[src/rtl/if_id_elastic_reg.sv]
// if_id_elastic_reg: DEPTH-entry in-order IF/ID elastic buffer with flush and occupancy.
// Define IF_ID_BUBBLE_NOP_EN to drive NOP_WORD and pc 0 whenever the head is empty.
module if_id_elastic_reg #(
    parameter int INSTR_WIDTH = 32,
    parameter int PC_WIDTH = 32,
    parameter int DEPTH = 2,
    parameter logic [INSTR_WIDTH-1:0] NOP_WORD = '0
) (
    input  logic                      clock,
    input  logic                      reset_n,
    input  logic                      hit,
    input  logic [PC_WIDTH-1:0]       next_pc,
    input  logic [INSTR_WIDTH-1:0]    instruction,
    output logic                      in_ready,
    input  logic                      flush,
    input  logic                      out_ready,
    output logic                      hit_out,
    output logic [PC_WIDTH-1:0]       next_pc_out,
    output logic [INSTR_WIDTH-1:0]    instruction_out,
    output logic [$clog2(DEPTH):0]    count
);
    localparam int AW = DEPTH > 1 ? $clog2(DEPTH) : 1;
    localparam int CW = $clog2(DEPTH) + 1;

    logic [PC_WIDTH-1:0]    pc_mem  [DEPTH];
    logic [INSTR_WIDTH-1:0] ins_mem [DEPTH];
    logic [AW-1:0]          wr_ptr, rd_ptr;
    logic                   push, pop;

    function automatic logic [AW-1:0] inc(input logic [AW-1:0] p);
        return (p == AW'(DEPTH - 1)) ? '0 : p + AW'(1);
    endfunction

    // in_ready depends on registered count only, never on out_ready
    assign in_ready = count < CW'(DEPTH);
    assign hit_out  = count != '0;
    assign push     = hit & in_ready;
    assign pop      = hit_out & out_ready;

    always_ff @(posedge clock or negedge reset_n) begin
        if (!reset_n) begin
            count  <= '0;
            wr_ptr <= '0;
            rd_ptr <= '0;
            for (int i = 0; i < DEPTH; i++) begin
                pc_mem[i]  <= '0;
                ins_mem[i] <= '0;
            end
        end else if (flush) begin
            count  <= '0;
            wr_ptr <= '0;
            rd_ptr <= '0;
        end else begin
            if (push) begin
                pc_mem[wr_ptr]  <= next_pc;
                ins_mem[wr_ptr] <= instruction;
                wr_ptr          <= inc(wr_ptr);
            end
            if (pop)
                rd_ptr <= inc(rd_ptr);
            count <= count + CW'(push) - CW'(pop);
        end
    end

`ifdef IF_ID_BUBBLE_NOP_EN
    assign next_pc_out     = hit_out ? pc_mem[rd_ptr] : '0;
    assign instruction_out = hit_out ? ins_mem[rd_ptr] : NOP_WORD;
`else
    assign next_pc_out     = pc_mem[rd_ptr];
    assign instruction_out = ins_mem[rd_ptr];
`endif

endmodule

[config.mk]
export PLATFORM = asap7
export DESIGN_NAME = if_id_elastic_reg
export DESIGN_NICKNAME = d
export VERILOG_FILES = /design/src/rtl/if_id_elastic_reg.sv
export SDC_FILE = /design/constraint.sdc
export NUM_CORES = 1
export LEC_CHECK = 0
export ABC_AREA = 1
export BUFFER_PORTS_ARGS = -buffer_cell BUFx2_ASAP7_75t_R
export CAP_MARGIN = 15
export CORE_ASPECT_RATIO = 1.25
export CORE_MARGIN = 1
export CORE_UTILIZATION = 38
export CORNER = BC
export CTS_BUF_LIST = BUFx2_ASAP7_75t_R BUFx4_ASAP7_75t_R BUFx8_ASAP7_75t_R
export DETAILED_ROUTE_END_ITERATION = 6
export SLEW_MARGIN = 40
export SYNTH_ARGS = -nofsm -noshare
export SYNTH_HDL_FRONTEND = slang
export SYNTH_SLANG_ARGS = --single-unit
[constraint.sdc]
# times in ps, capacitances in fF
create_clock -name clock -period 250 [get_ports clock]
set_clock_uncertainty 10 [all_clocks]
set_input_delay 50 -clock clock [delete_from_list [all_inputs] [get_ports clock]]
set_output_delay 50 -clock clock [all_outputs]
set_load 1 [all_outputs]
[asap7_excerpts/config.mk]
# Excerpt of asap7/config.mk
# A value set with ?= is a default, which the design's own settings replace.
export DONT_USE_CELLS          = *x1p*_ASAP7* *xp*_ASAP7*
export DONT_USE_CELLS          += SDF* ICG*
export IO_PLACER_H             ?= M4
export IO_PLACER_V             ?= M5
export MIN_ROUTING_LAYER       ?= M2
export MIN_CLK_ROUTING_LAYER   ?= M4
export MAX_ROUTING_LAYER       ?= M7
[asap7_excerpts/tech.lef]
# Excerpt of asap7/lef/asap7_tech_1x_201209.lef
LAYER M2
  TYPE ROUTING ;
  DIRECTION HORIZONTAL ;
  WIDTH 0.018 ;
  PITCH 0.045 0.036 ;
END M2
LAYER M3
  TYPE ROUTING ;
  DIRECTION VERTICAL ;
  PITCH 0.036 ;
  WIDTH 0.018 ;
END M3
LAYER M4
  TYPE ROUTING ;
  DIRECTION HORIZONTAL ;
  PITCH 0.048 ;
  WIDTH 0.024 ;
END M4
LAYER M5
  TYPE ROUTING ;
  DIRECTION VERTICAL ;
  PITCH 0.048 ;
  WIDTH 0.024 ;
END M5
LAYER M6
  TYPE ROUTING ;
  DIRECTION HORIZONTAL ;
  PITCH 0.064 ;
  WIDTH 0.032 ;
END M6
LAYER M7
  TYPE ROUTING ;
  DIRECTION VERTICAL ;
  PITCH 0.064 ;
  WIDTH 0.032 ;
  TYPE ROUTING ;
  DIRECTION VERTICAL ;
END M7
# Excerpt of asap7/lef/asap7sc7p5t_28_R_1x_220121a.lef
SITE asap7sc7p5t
  CLASS CORE ;
  SIZE 0.054 BY 0.270 ;
END asap7sc7p5t
[asap7_excerpts/setRC.tcl]
# Excerpt of asap7/setRC.tcl
# kohm/um and fF/um, for estimates until the routed wires are extracted.
set_layer_rc -layer M2 -resistance 4.62311E-02 -capacitance 1.84542E-01
set_layer_rc -layer M3 -resistance 3.63251E-02 -capacitance 1.53955E-01
set_layer_rc -layer M4 -resistance 2.03083E-02 -capacitance 1.89434E-01
set_layer_rc -layer M5 -resistance 1.93005E-02 -capacitance 1.71593E-01
set_layer_rc -layer M6 -resistance 1.18619E-02 -capacitance 1.76146E-01
set_layer_rc -layer M7 -resistance 1.25311E-02 -capacitance 1.47030E-01
set_wire_rc -signal -resistance 3.23151E-02 -capacitance 1.73323E-01
set_wire_rc -clock -resistance 5.13971E-02 -capacitance 1.44549E-01
[asap7_excerpts/cells.lib]
/* An excerpt, not the whole library; the values are those that the flow read. Cells: for some kinds
   of gate, the type with the most instances after synthesis (run 1). Some cells of the worst setup
   path after layout (run 1) are included. Some of that path's arcs have their delay table, with
   only the index points near the path's slews and loads. All files have the units and conditions of
   the first. Other cells, attributes and tables are omitted. */
/* asap7/lib/NLDM/asap7sc7p5t_AO_RVT_FF_nldm_211120.lib.gz */
library (asap7sc7p5t_AO_RVT_FF_nldm_211120) {
  delay_model : table_lookup;
  capacitive_load_unit (1,ff);
  leakage_power_unit : "1pW";
  time_unit : "1ps";
  voltage_unit : "1V";
  nom_temperature : 0;
  nom_voltage : 0.77;
  operating_conditions (PVT_0P77V_0C) {
    process : 1;
    temperature : 0;
    voltage : 0.77;
  }
  cell (AO21x1_ASAP7_75t_R) {
    area : 0.08748;
    leakage_power () {
      value : 82.0151;
    }
    pin (Y) {
      direction : output;
      function : "(A1 * A2) + (B)";
      max_capacitance : 46.08;
    }
    pin (A1) {
      direction : input;
      capacitance : 0.620008;
      rise_capacitance : 0.620008;
      fall_capacitance : 0.611597;
    }
    pin (A2) {
      direction : input;
      capacitance : 0.634173;
      rise_capacitance : 0.634173;
      fall_capacitance : 0.634001;
    }
    pin (B) {
      direction : input;
      capacitance : 0.634463;
      rise_capacitance : 0.626818;
      fall_capacitance : 0.634463;
    }
  }
}
/* asap7/lib/NLDM/asap7sc7p5t_INVBUF_RVT_FF_nldm_220122.lib.gz */
library (asap7sc7p5t_INVBUF_RVT_FF_nldm_211120) {
  lu_table_template (delay_template_7x7_x1) {
    variable_1 : input_net_transition;
    variable_2 : total_output_net_capacitance;
  }
  cell (BUFx2_ASAP7_75t_R) {
    area : 0.0729;
    pin (Y) {
      direction : output;
      function : "A";
      max_capacitance : 92.16;
      timing () {
        related_pin : "A";
        timing_sense : positive_unate;
        timing_type : combinational;
        cell_fall (delay_template_7x7_x1) {
          index_1 ("5, 10");
          index_2 ("1.44, 2.88");
          values ( \
            "13.3951, 15.6055", \
            "15.033, 17.2451" \
          );
        }
      }
    }
    pin (A) {
      direction : input;
      capacitance : 0.577042;
      rise_capacitance : 0.577042;
      fall_capacitance : 0.576706;
    }
  }
  cell (INVx1_ASAP7_75t_R) {
    area : 0.04374;
    leakage_power () {
      value : 32.6162;
    }
    pin (Y) {
      direction : output;
      function : "!A";
      max_capacitance : 46.08;
    }
    pin (A) {
      direction : input;
      capacitance : 0.683716;
      rise_capacitance : 0.683678;
      fall_capacitance : 0.683716;
    }
  }
  cell (INVx6_ASAP7_75t_R) {
    area : 0.11664;
    pin (Y) {
      direction : output;
      function : "!A";
      max_capacitance : 368.64;
      timing () {
        related_pin : "A";
        timing_sense : negative_unate;
        timing_type : combinational;
        cell_rise (delay_template_7x7_x1) {
          index_1 ("10, 20");
          index_2 ("5.76, 11.52, 23.04, 46.08");
          values ( \
            "7.34842, 10.0956, 15.4003, 25.6548", \
            "9.58456, 13.2167, 18.8423, 29.2507" \
          );
        }
      }
    }
    pin (A) {
      direction : input;
      capacitance : 3.86653;
      rise_capacitance : 3.86653;
      fall_capacitance : 3.86425;
    }
  }
}
/* asap7/lib/NLDM/asap7sc7p5t_SIMPLE_RVT_FF_nldm_211120.lib.gz */
library (asap7sc7p5t_SIMPLE_RVT_FF_nldm_250407) {
  lu_table_template (delay_template_7x7) {
    variable_1 : input_net_transition;
    variable_2 : total_output_net_capacitance;
  }
  cell (NAND2x1_ASAP7_75t_R) {
    area : 0.08748;
    cell_leakage_power : 73.0228;
    leakage_power () {
      value : 73.0228;
    }
    pin (Y) {
      direction : output;
      function : "(!A) + (!B)";
      max_capacitance : 46.08;
    }
    pin (A) {
      direction : input;
      capacitance : 1.07898;
      rise_capacitance : 1.07898;
      fall_capacitance : 1.04531;
    }
    pin (B) {
      direction : input;
      capacitance : 1.08055;
      rise_capacitance : 1.07894;
      fall_capacitance : 1.08055;
    }
  }
  cell (NOR2x1_ASAP7_75t_R) {
    area : 0.08748;
    pin (Y) {
      direction : output;
      function : "(!A * !B)";
      max_capacitance : 46.08;
      timing () {
        related_pin : "B";
        timing_sense : negative_unate;
        timing_type : combinational;
        cell_fall (delay_template_7x7) {
          index_1 ("20, 40, 80");
          index_2 ("0.72, 1.44");
          values ( \
            "8.81029, 11.4265", \
            "11.1162, 14.5169", \
            "14.1667, 18.6409" \
          );
        }
      }
    }
    pin (A) {
      direction : input;
      capacitance : 1.08944;
      rise_capacitance : 1.05275;
      fall_capacitance : 1.08944;
    }
    pin (B) {
      direction : input;
      capacitance : 1.10419;
      rise_capacitance : 1.10419;
      fall_capacitance : 1.10223;
    }
  }
}
/* asap7/lib/NLDM/asap7sc7p5t_SEQ_RVT_FF_nldm_220123.lib */
library (asap7sc7p5t_SEQ_RVT_FF_nldm_220123) {
  lu_table_template (delay_template_7x7) {
    variable_1 : input_net_transition;
    variable_2 : total_output_net_capacitance;
  }
  cell (DFFASRHQNx1_ASAP7_75t_R) {
    area : 0.37908;
    leakage_power () {
      value : 190.671;
    }
    pin (QN) {
      direction : output;
      function : "IQN";
      max_capacitance : 46.08;
      timing () {
        related_pin : "CLK";
        timing_sense : non_unate;
        timing_type : rising_edge;
        cell_fall (delay_template_7x7) {
          index_1 ("10, 20, 40");
          index_2 ("1.44, 2.88");
          values ( \
            "41.9779, 48.2945", \
            "44.7739, 51.0991", \
            "48.9207, 55.2367" \
          );
        }
      }
    }
    pin (CLK) {
      direction : input;
      capacitance : 0.503152;
      rise_capacitance : 0.503152;
      fall_capacitance : 0.502958;
    }
    pin (D) {
      direction : input;
      capacitance : 0.623429;
      rise_capacitance : 0.623429;
      fall_capacitance : 0.620511;
    }
    pin (RESETN) {
      direction : input;
      capacitance : 0.802909;
      rise_capacitance : 0.802909;
      fall_capacitance : 0.800303;
    }
    pin (SETN) {
      direction : input;
      capacitance : 1.16446;
      rise_capacitance : 1.16211;
      fall_capacitance : 1.16446;
    }
    ff (IQN,IQNN) {
      clear : "!SETN";
      clocked_on : "CLK";
      next_state : "!D";
      preset : "!RESETN";
    }
  }
}
==> Yosys cells after proc, flatten, opt, wreduce, memory -nomap -nowiden <==
Index checks and enable logic that the tools add are counted.
{ "op_classes": {"add_sub_neg": 4, "multipliers": 0, "n_div": 0, "n_lt_le_gt_ge": 4, "n_eq_ne": 0, "shifts": 0, "n_mux": 17, "bitwise_logic": 5, "n_reduce_logical": 5} }
{ "ops": {"columns": ["op", "count"], "rows": [
  ["32-bit two-way mux", 7],
  ["64-bit bitwise mux", 2],
  ["32-bit demux with 1-bit select", 1],
  ["1-bit two-way mux", 6],
  ["2-bit nonzero test", 3],
  ["2-bit >= comparator, second input constant", 2],
  ["1-bit inverter with 2-bit output", 2],
  ["1-bit adder, second input constant", 2],
  ["2-bit by 1-bit adder with 2-bit output", 1],
  ["1-bit AND", 2],
  ["2-bit by 1-bit < comparator with 1-bit output, second input constant", 1],
  ["2-bit < comparator, second input constant", 1],
  ["2-bit two-way mux", 1],
  ["2-bit AND reduction", 1],
  ["2-bit by 1-bit subtractor with 2-bit output", 1],
  ["1-bit logical AND", 1],
  ["1-bit inverter", 1]
]} }
{ "totals": {"regBits": 132, "latch_bits": 0, "ramBits": 0, "romBits": 0, "out_inout_bits": 68, "wordCells": 42, "n_memories": 0} }

==> Longest topological paths before layout <==
Gate-level depths: netlist (run 1).
{ "logic_depth": {"word_depth": 6, "ltp_mapped": 7, "depth_no_buf": 5} }

==> Least setup slack after synthesis (run 1) <==
OpenSTA, ideal clock, no wires.
{ "synth_timing": {"path_type": "reg-to-reg", "start": "register count[1]", "end": "register ins_mem[0] in the netlist's numbering", "setup_time_ps": 14.6, "arrival_time_ps": 168.2, "required_time_ps": 225.4, "path_slack_ps": 57.2, "stages_incl_launch_ff": 8, "path_buffers": 3, "synth_period_minus_slack_ps": 192.8, "cell_sequence": "DFFASRHQNx1 > NAND2x2 > INVx4 > BUFx6f > NAND2x2 > BUFx12f > BUFx12f > AO21x2"} }
{ "synth_via": {"elab_chain_cells": 3} }
{ "synth_rtl": {"columns": ["item", "line", "text"], "rows": [
  ["start: declaration", "20", "output logic [$clog2(DEPTH):0] count"],
  ["start signal: assignment", "61", "count <= count + CW'(push) - CW'(pop);"],
  ["2-bit < comparator", "35", "assign in_ready = count < CW'(DEPTH);"],
  ["1-bit AND", "37", "assign push = hit & in_ready;"],
  ["2-bit AND reduction (no line)", null, null],
  ["end signal: indexed assignment", "56", "ins_mem[wr_ptr] <= instruction;"],
  ["end: declaration", "26", "logic [INSTR_WIDTH-1:0] ins_mem [DEPTH];"]
]} }
No other way between the ends.
A chain may end at the register's enable or synchronous reset.

==> Worst setup path in the final report (run 1) <==
{ "layout_timing": {"start": "register rd_ptr", "end": "output port instruction_out[5]"} }
{ "layout_via": {"elab_chain_cells": 4} }
{ "layout_rtl": {"columns": ["item", "line", "text"], "rows": [
  ["start: declaration", "27", "logic [AW-1:0] wr_ptr, rd_ptr;"],
  ["start signal: assignment", "60", "rd_ptr <= inc(rd_ptr);"],
  ["1-bit inverter with 2-bit output (not written as such)", "70", "assign instruction_out = ins_mem[rd_ptr];"],
  ["32-bit two-way mux (not written as such) (3 in series)", "70", null],
  ["end: declaration", "19", "output logic [INSTR_WIDTH-1:0] instruction_out,"]
]} }
No other way between the ends. The select of a mux whose other input is x is not followed.

==> Use of the excerpt's cells after synthesis (run 1) <==
{ "synth_cell_usage": {"columns": ["cell_type", "count", "total_area_um2"], "rows": [
  ["DFFASRHQNx1", 132, 50.039],
  ["AO21x1", 79, 6.911],
  ["NAND2x1", 69, 6.036],
  ["INVx1", 68, 2.974],
  ["NOR2x1", 67, 5.861],
  ["BUFx2", 29, 2.114],
  ["other types (15)", 213, 22.147],
  ["all cells", 657, 96.082]
]} }

==> Slew, load and delay along the final worst setup path (run 1) <==
Extracted parasitics: loads include the wires, and delays are computed at the effective capacitance, not at the whole load.
{ "layout_launch": {"path_type": "reg-to-output", "launch_clock_arrival_ps": 57.7} }
{ "layout_path_arcs": {"columns": ["cell_type", "arc", "edges", "input_wire_delay_ps", "input_transition_ps", "load_cap_fF", "cell_delay_ps"], "rows": [
  ["DFFASRHQNx1", "CLK->QN", "rise->fall", 0.0, 12.9, 1.49, 43.0],
  ["BUFx3", "A->Y", "fall->fall", 0.1, 19.3, 3.92, 19.1],
  ["INVx6", "A->Y", "fall->rise", 0.3, 10.5, 17.85, 10.6],
  ["BUFx12f", "A->Y", "rise->rise", 5.6, 28.3, 19.36, 19.8],
  ["NOR2x1", "B->Y", "rise->fall", 4.5, 21.3, 0.71, 8.9],
  ["AO21x1", "B->Y", "fall->fall", 0.1, 11.7, 0.79, 16.6],
  ["BUFx2", "A->Y", "fall->fall", 0.1, 7.7, 1.19, 13.9]
]} }
{ "layout_path_end": {"arrival_time_ps": 200.5, "required_time_ps": 190.0, "path_slack_ps": -10.5} }

==> impl_metrics.toml, run 1 <==
[global_routing]
grt_max_degree = 65
grt_pass1_vias = 6608
grt_usage = 0.08131
grt_pass1_wl_microns = 3317
global_route.overflow_total = 0

[sta]
fin_ws_ps = -10.47
timing.final.crit_share = 1.042
max_freq_mhz = 3839
relSlewSlack = 0.6553
worst_slew_pin_slew_ps = 110.3
timing.final.crit_period_ps = 260.5
setup-tns-final_ps = -287.0
setup_viol = 52
drv_slew = 0
rsz0062_at_grt = "yes"
hold_viol = 0

[die]
die_x_microns = 16.22
core_sq_um = 248.3
start_util = 0.3870
dieArea_sq_um = 320.8
ios = 137
placementRows = 65
die_h_microns = 19.78

[drt]
m2_length_microns = 802
drc = 0
ant_nets = 0
wl_m4_microns = 184
routed_wl_microns = 2105
maxUsedRoutingLayer = "M5"
drt_iter0_drc = 143
routedWlPerCell_microns = 1.846
first_pass_iters = 3
route.m3.wl_microns = 1032
via_per_inst = 6.218
vias = 7088

[critical_path]
path_delay_family = "buffers and inverters"
r2r_slack_ps = 26
endpoint = "instruction_out[5]"
critPathLaunch = "rd_ptr"
worst_r2r_endpoint = "ins_mem[47]"
critPathMaxFanout = 20
crit_type = "flop to primary output"
worst-path-buf-inv = 4
reg2reg_from = "count[1]"
critical_path_depth = 6
reg2reg_depth = 5
cp.required_ps = 190
end_kind = "primary output"
cp-start-kind = "flop"
crit_slowest_cell = "DFFASRHQNx1"
cp_cell_sequence = "BUFx3 > INVx6 > BUFx12f > NOR2x1 > AO21x1 > BUFx2"
cp.arrival_ps = 200
slowest_delay_ps = 43

[yosys]
yosysSeqAreaShare = 0.5208
avgSynthCellArea_sq_um = 0.1462
ys_ff_latch = 132
synth.cell_area_sq_um = 96.08
yosysWarningCount = 1
netlist_instances = 657
ys_types = 21

[cells_and_area]
insertedDiodeCount = 0
area_growth_pct = 30.82
final_area_sq_um = 125.7
mostFrequentLayoutCell = "BUFx2"
drive_above_1_share = 0.4030
mostFrequentLayoutCells = "182 x BUFx2, 132 x DFFASRHQNx1, 132 x TIEHIx1, 79 x AO21x1, 69 x NAND2x1"
nets = 1066
nFillCells = 1401

[place]
hpwl_microns = 1342
place.port_buffers = 136
dpl_worst_slack_ps = 33.54
gp_congestion = 0.5353
placed_cell_area_sq_um = 113.2

[power_and_ir_drop]
ir_drop_v = 0.005545
finalPower_mw = 3.161
p_clk_frac = 0.215
pwr_density_cell_nw_per_um2 = 25150
p_sw_frac = 0.3214
leakage_nw = 62.46
p_comb_frac = 0.387
power_switching_mw = 1.016
seqPwrFrac = 0.397
p_int_mw = 2.145

[run_status]
status = "finished, violations left"
violations = "setup timing"

[clocking]
cts_sinks = 132
htreeDepth = 4
cts_buffer_depth = 2
cts_tree = "done"
clkTransAtPathRegs_ps = 13
clock_latency_ps = 59
root_buffer = "BUFx4"
cts_buffers = 17

[run]
timing.max_cap.violations = 0

[min_path]
hold_class = "primary input to flop"
Yosys cell counts:
cell type,n,share of area
AND2x2,2,0.0018
AND3x1,65,0.059
AO21x1,79,0.072
AO21x2,50,0.053
AOI21x1,3,0.0036
BUFx12f,6,0.016
BUFx2,29,0.022
BUFx3,6,0.0055
BUFx4f,6,0.0073
BUFx6f,2,0.0030
DFFASRHQNx1,132,0.52
INVx1,68,0.031
INVx4,1,0.00091
NAND2x1,69,0.063
NAND2x2,2,0.0030
NAND3x2,1,0.0030
NOR2x1,67,0.061
OA21x2,65,0.069
OAI21x1,2,0.0024
TIEHIx1,1,0.00046
XOR2x2,1,0.0017
power groups by stage:
stage | Clock (mW) | Sequential, mW | Combinational (mW)
after detailed placement | 0 | 1.27 | 1.12
after global routing | 0.715 | 1.27 | 1.29
after global placement | 0 | 1.27 | 1.12
after CTS | 0.691 | 1.26 | 1.23
final | 0.680 | 1.26 | 1.22
after floorplan | 0 | 1.25 | 0.860
worst min-delay path, stage by stage:
cell	delay, ps
BUFx2	12
AO21x1	15
AOI21x1	7
cell type report:
class	instances	area, sq um	share of cell area
timing repair inverter	2	0.2041	0.001624
inverter	69	3.135	0.02494
clock buffer	19	3.149	0.02506
tap	130	3.791	0.03016
clock inverter	13	1.021	0.008120
tie	132	5.774	0.04593
timing repair buffer	237	20.09	0.1598
sequential	132	50.04	0.3981
multi-input combinational	406	38.49	0.3062
stage by stage:
step | utilization | std cells | hold WS [ps]
detailed placement | 0.4561 | 1028 | 37.40
CTS | 0.5046 | 1137 | 0.2591
global route | 0.5062 | 1140 | 0.01843
floorplan | - | 788 | 23.10
finish | 0.5062 | 1140 | 3.030
global placement | 0.4561 | 1028 | 37.29
flip-flops by register name (all words and copies together), names as in the netlist:
| register | flops |
|---|---|
| count | 2 |
| rd_ptr | 1 |
| ins_mem | 64 |
| wr_ptr | 1 |
| pc_mem | 64 |
cells by family (layout without fill, tap and decap cells):
family          Yosys count  after routing  synth area share
compound gates          199            199            0.2002
xor+xnor                  1              1          0.001669
buf+inv                 118            340           0.08604
flops                   132            132            0.5208
other cells               1            132         0.0004552
simple gates            206            206            0.1909
worst min path at each step:
stage / cells after the start / endpoint / from / slack, ps
after floorplan: 0 / count[0] / reset_n / 23
after global placement: 2 / pc_mem[43] / pc_mem[43] / 37
after detailed placement: 2 / pc_mem[43] / pc_mem[43] / 37
after CTS: 3 / count[1] / out_ready / 0.3
after global routing: 3 / count[1] / out_ready / 0.02
final: 3 / count[1] / out_ready / 3
repair_timing:
action | 4_1_cts | 5_1_grt
hold endpoints to repair | 93 | 0
hold buffers | 68 | 0
resized for setup | 59 | 2
cloned | 6 | 2
endpoints found under the setup margin | 59 | 63
setup buffers | 3 | 1
routing by layer:
layer | global-route usage | vias to the layer above
M7 | 0 | -
M6 | 0 | 0
M5 | 0.02731 | 0
M4 | 0.02886 | 92
M3 | 0.1633 | 369
M2 | 0.1792 | 3952
M1 | - | 2675
Note: power is estimated with default switching activity, not from simulation.
==> run 2, diff against run 1 <==
TNS_END_PERCENT = 30   (was not set)
==> impl_metrics.toml, run 2 (synthesis gave the netlist of run 1 again) <==
[clocking]
htreeDepth = 4
root_buffer = "BUFx4"
cts_buffer_depth = 2
clkTransAtPathRegs_ps = 13
clock_latency_ps = 59
cts_sinks = 132
cts_buffers = 17
cts_tree = "done"

[drt]
ant_nets = 0
via_per_inst = 6.198
routedWlPerCell_microns = 1.842
route.m3.wl_microns = 1038
first_pass_iters = 3
drc = 0
wl_m4_microns = 188
drt_iter0_drc = 142
vias = 7047
routed_wl_microns = 2094
m2_length_microns = 789

[sta]
hold_ws_ps = 2.996
timing.final.crit_share = 1.042
setup_viol = 53
relSlewSlack = 0.7342
hold_viol = 0
max_freq_mhz = 3839
fin_ws_ps = -10.45
rsz0062_at_grt = "yes"
drv_slew = 0
setup-tns-final_ps = -244.0
timing.final.crit_period_ps = 260.5
worst_slew_pin_slew_ps = 85.07

[place]
dpl_worst_slack_ps = 33.54
hpwl_microns = 1342
gp_congestion = 0.5353
place.port_buffers = 136

[cells_and_area]
ff_latch_area_sq_um = 50.04
area_growth_pct = 29.86
largest_registers = "ins_mem (64), pc_mem (64), count (2)"
nets = 1063
mostFrequentLayoutCell = "BUFx2"
mostFrequentLayoutCells = "185 x BUFx2, 132 x DFFASRHQNx1, 132 x TIEHIx1, 79 x AO21x1, 69 x NAND2x1"
post-route-util = 0.5025
multi_input_comb_area_sq_um = 38.02
insertedDiodeCount = 0
drive_above_1_share = 0.3932
nFillCells = 1402

[critical_path]
cp.arrival_ps = 200
path_delay_family = "buffers and inverters"
crit_slowest_cell = "DFFASRHQNx1"
worst-path-buf-inv = 4
crit_type = "flop to primary output"
end_kind = "primary output"
cp-start-kind = "flop"
cp_cell_sequence = "BUFx3 > INVx6 > BUFx12f > NOR2x1 > AO21x1 > BUFx2"
slowest_delay_ps = 43
critPathMaxFanout = 20
cp.required_ps = 190

[run_status]
violations = "setup timing"
status = "finished, violations left"

[die]
placementRows = 65
ios = 137
start_util = 0.3870
die_x_microns = 16.22
core_sq_um = 248.3
dieArea_sq_um = 320.8
die_h_microns = 19.78

[global_routing]
grt_max_degree = 65
global_route.overflow_total = 0
grt_usage = 0.08131
grt_pass1_wl_microns = 3319
grt_pass1_vias = 6605

[min_path]
hold_class = "primary input to flop"

[run]
timing.max_cap.violations = 0

[power_and_ir_drop]
ir_drop_v = 0.005526
leakage_nw = 61.44
pwr_density_cell_nw_per_um2 = 25120
finalPower_mw = 3.135
run 2: cell types whose count changed in the layout (fill, tap and decap cells not counted), sizes merged:
cell,delta
INV,-1
BUF,-2
run 2: stage by stage:
| step | cells | instance area (sq um) |
|---|---|---|
| 5_1_grt | 1137 | 124.8 |
| 4_1_cts | 1137 | 124.8 |
| 2_1_floorplan | 788 | 101.8 |
| 6_report | 1137 | 124.8 |
| 3_5_place_dp | 1028 | 113.2 |
| 3_3_place_gp | 1028 | 113.2 |
run 2: power breakdown:
part	leakage [nW]	internal (mW)	total, mW	switching (mW)
sequential	15.6	1.10	1.25	0.146
combinational	42.4	0.677	1.20	0.527
clock	3.42	0.349	0.679	0.330
total	61.4	2.13	3.13	1.00
run 2: cell type report:
| cell class | instances | share of cell area |
|---|---|---|
| Tie cell | 132 | 0.04627 |
| Inverter | 69 | 0.02512 |
| Sequential cell | 132 | 0.4010 |
| Clock buffer | 19 | 0.02524 |
| Timing Repair Buffer | 235 | 0.1582 |
| Tap cell | 130 | 0.03038 |
| Timing Repair inverter | 1 | 0.0008179 |
| Clock inverter | 13 | 0.008179 |
| Multi-Input combinational cell | 406 | 0.3047 |
run 2: path summary, 6_finish.rpt:
| check | cells past startpoint | start | endpoint | slack [ps] |
|---|---|---|---|---|
| max | 6 | rd_ptr | instruction_out[5] | -10 |
| min | 3 | out_ready | count[1] | 3 |
| max reg2reg | 5 | count[1] | ins_mem[47] | 25 |
| min reg2reg | 2 | pc_mem[16] | pc_mem[16] | 38 |
| max in group asynchronous | 4 | reset_n | ins_mem[49] | 157 |
| min in group asynchronous | 3 | reset_n | pc_mem[9] | 8 |
run 2: worst min-delay path: cells and delay by family:
kind	cells	cell delay (ps)
AO/OA/AOI/OAI	2	22
buffers and inverters	1	12
run 2: metal layers:
| layer | up-vias | track usage | share of wire |
|---|---|---|---|
| M1 | 2669 | - | - |
| M2 | 3904 | 0.1795 | 0.38 |
| M3 | 382 | 0.1630 | 0.50 |
| M4 | 92 | 0.02886 | 0.090 |
| M5 | 0 | 0.02731 | 0.037 |
| M6 | 0 | 0 | 0 |
| M7 | - | 0 | 0 |
run 2: timing repair:
action	4_1_cts	5_1_grt
endpoints found under the hold margin	93	0
resized for setup	47	1
endpoints found under the setup margin	59	63
hold buffers	68	0
cloned	6	0
setup buffers	3	0
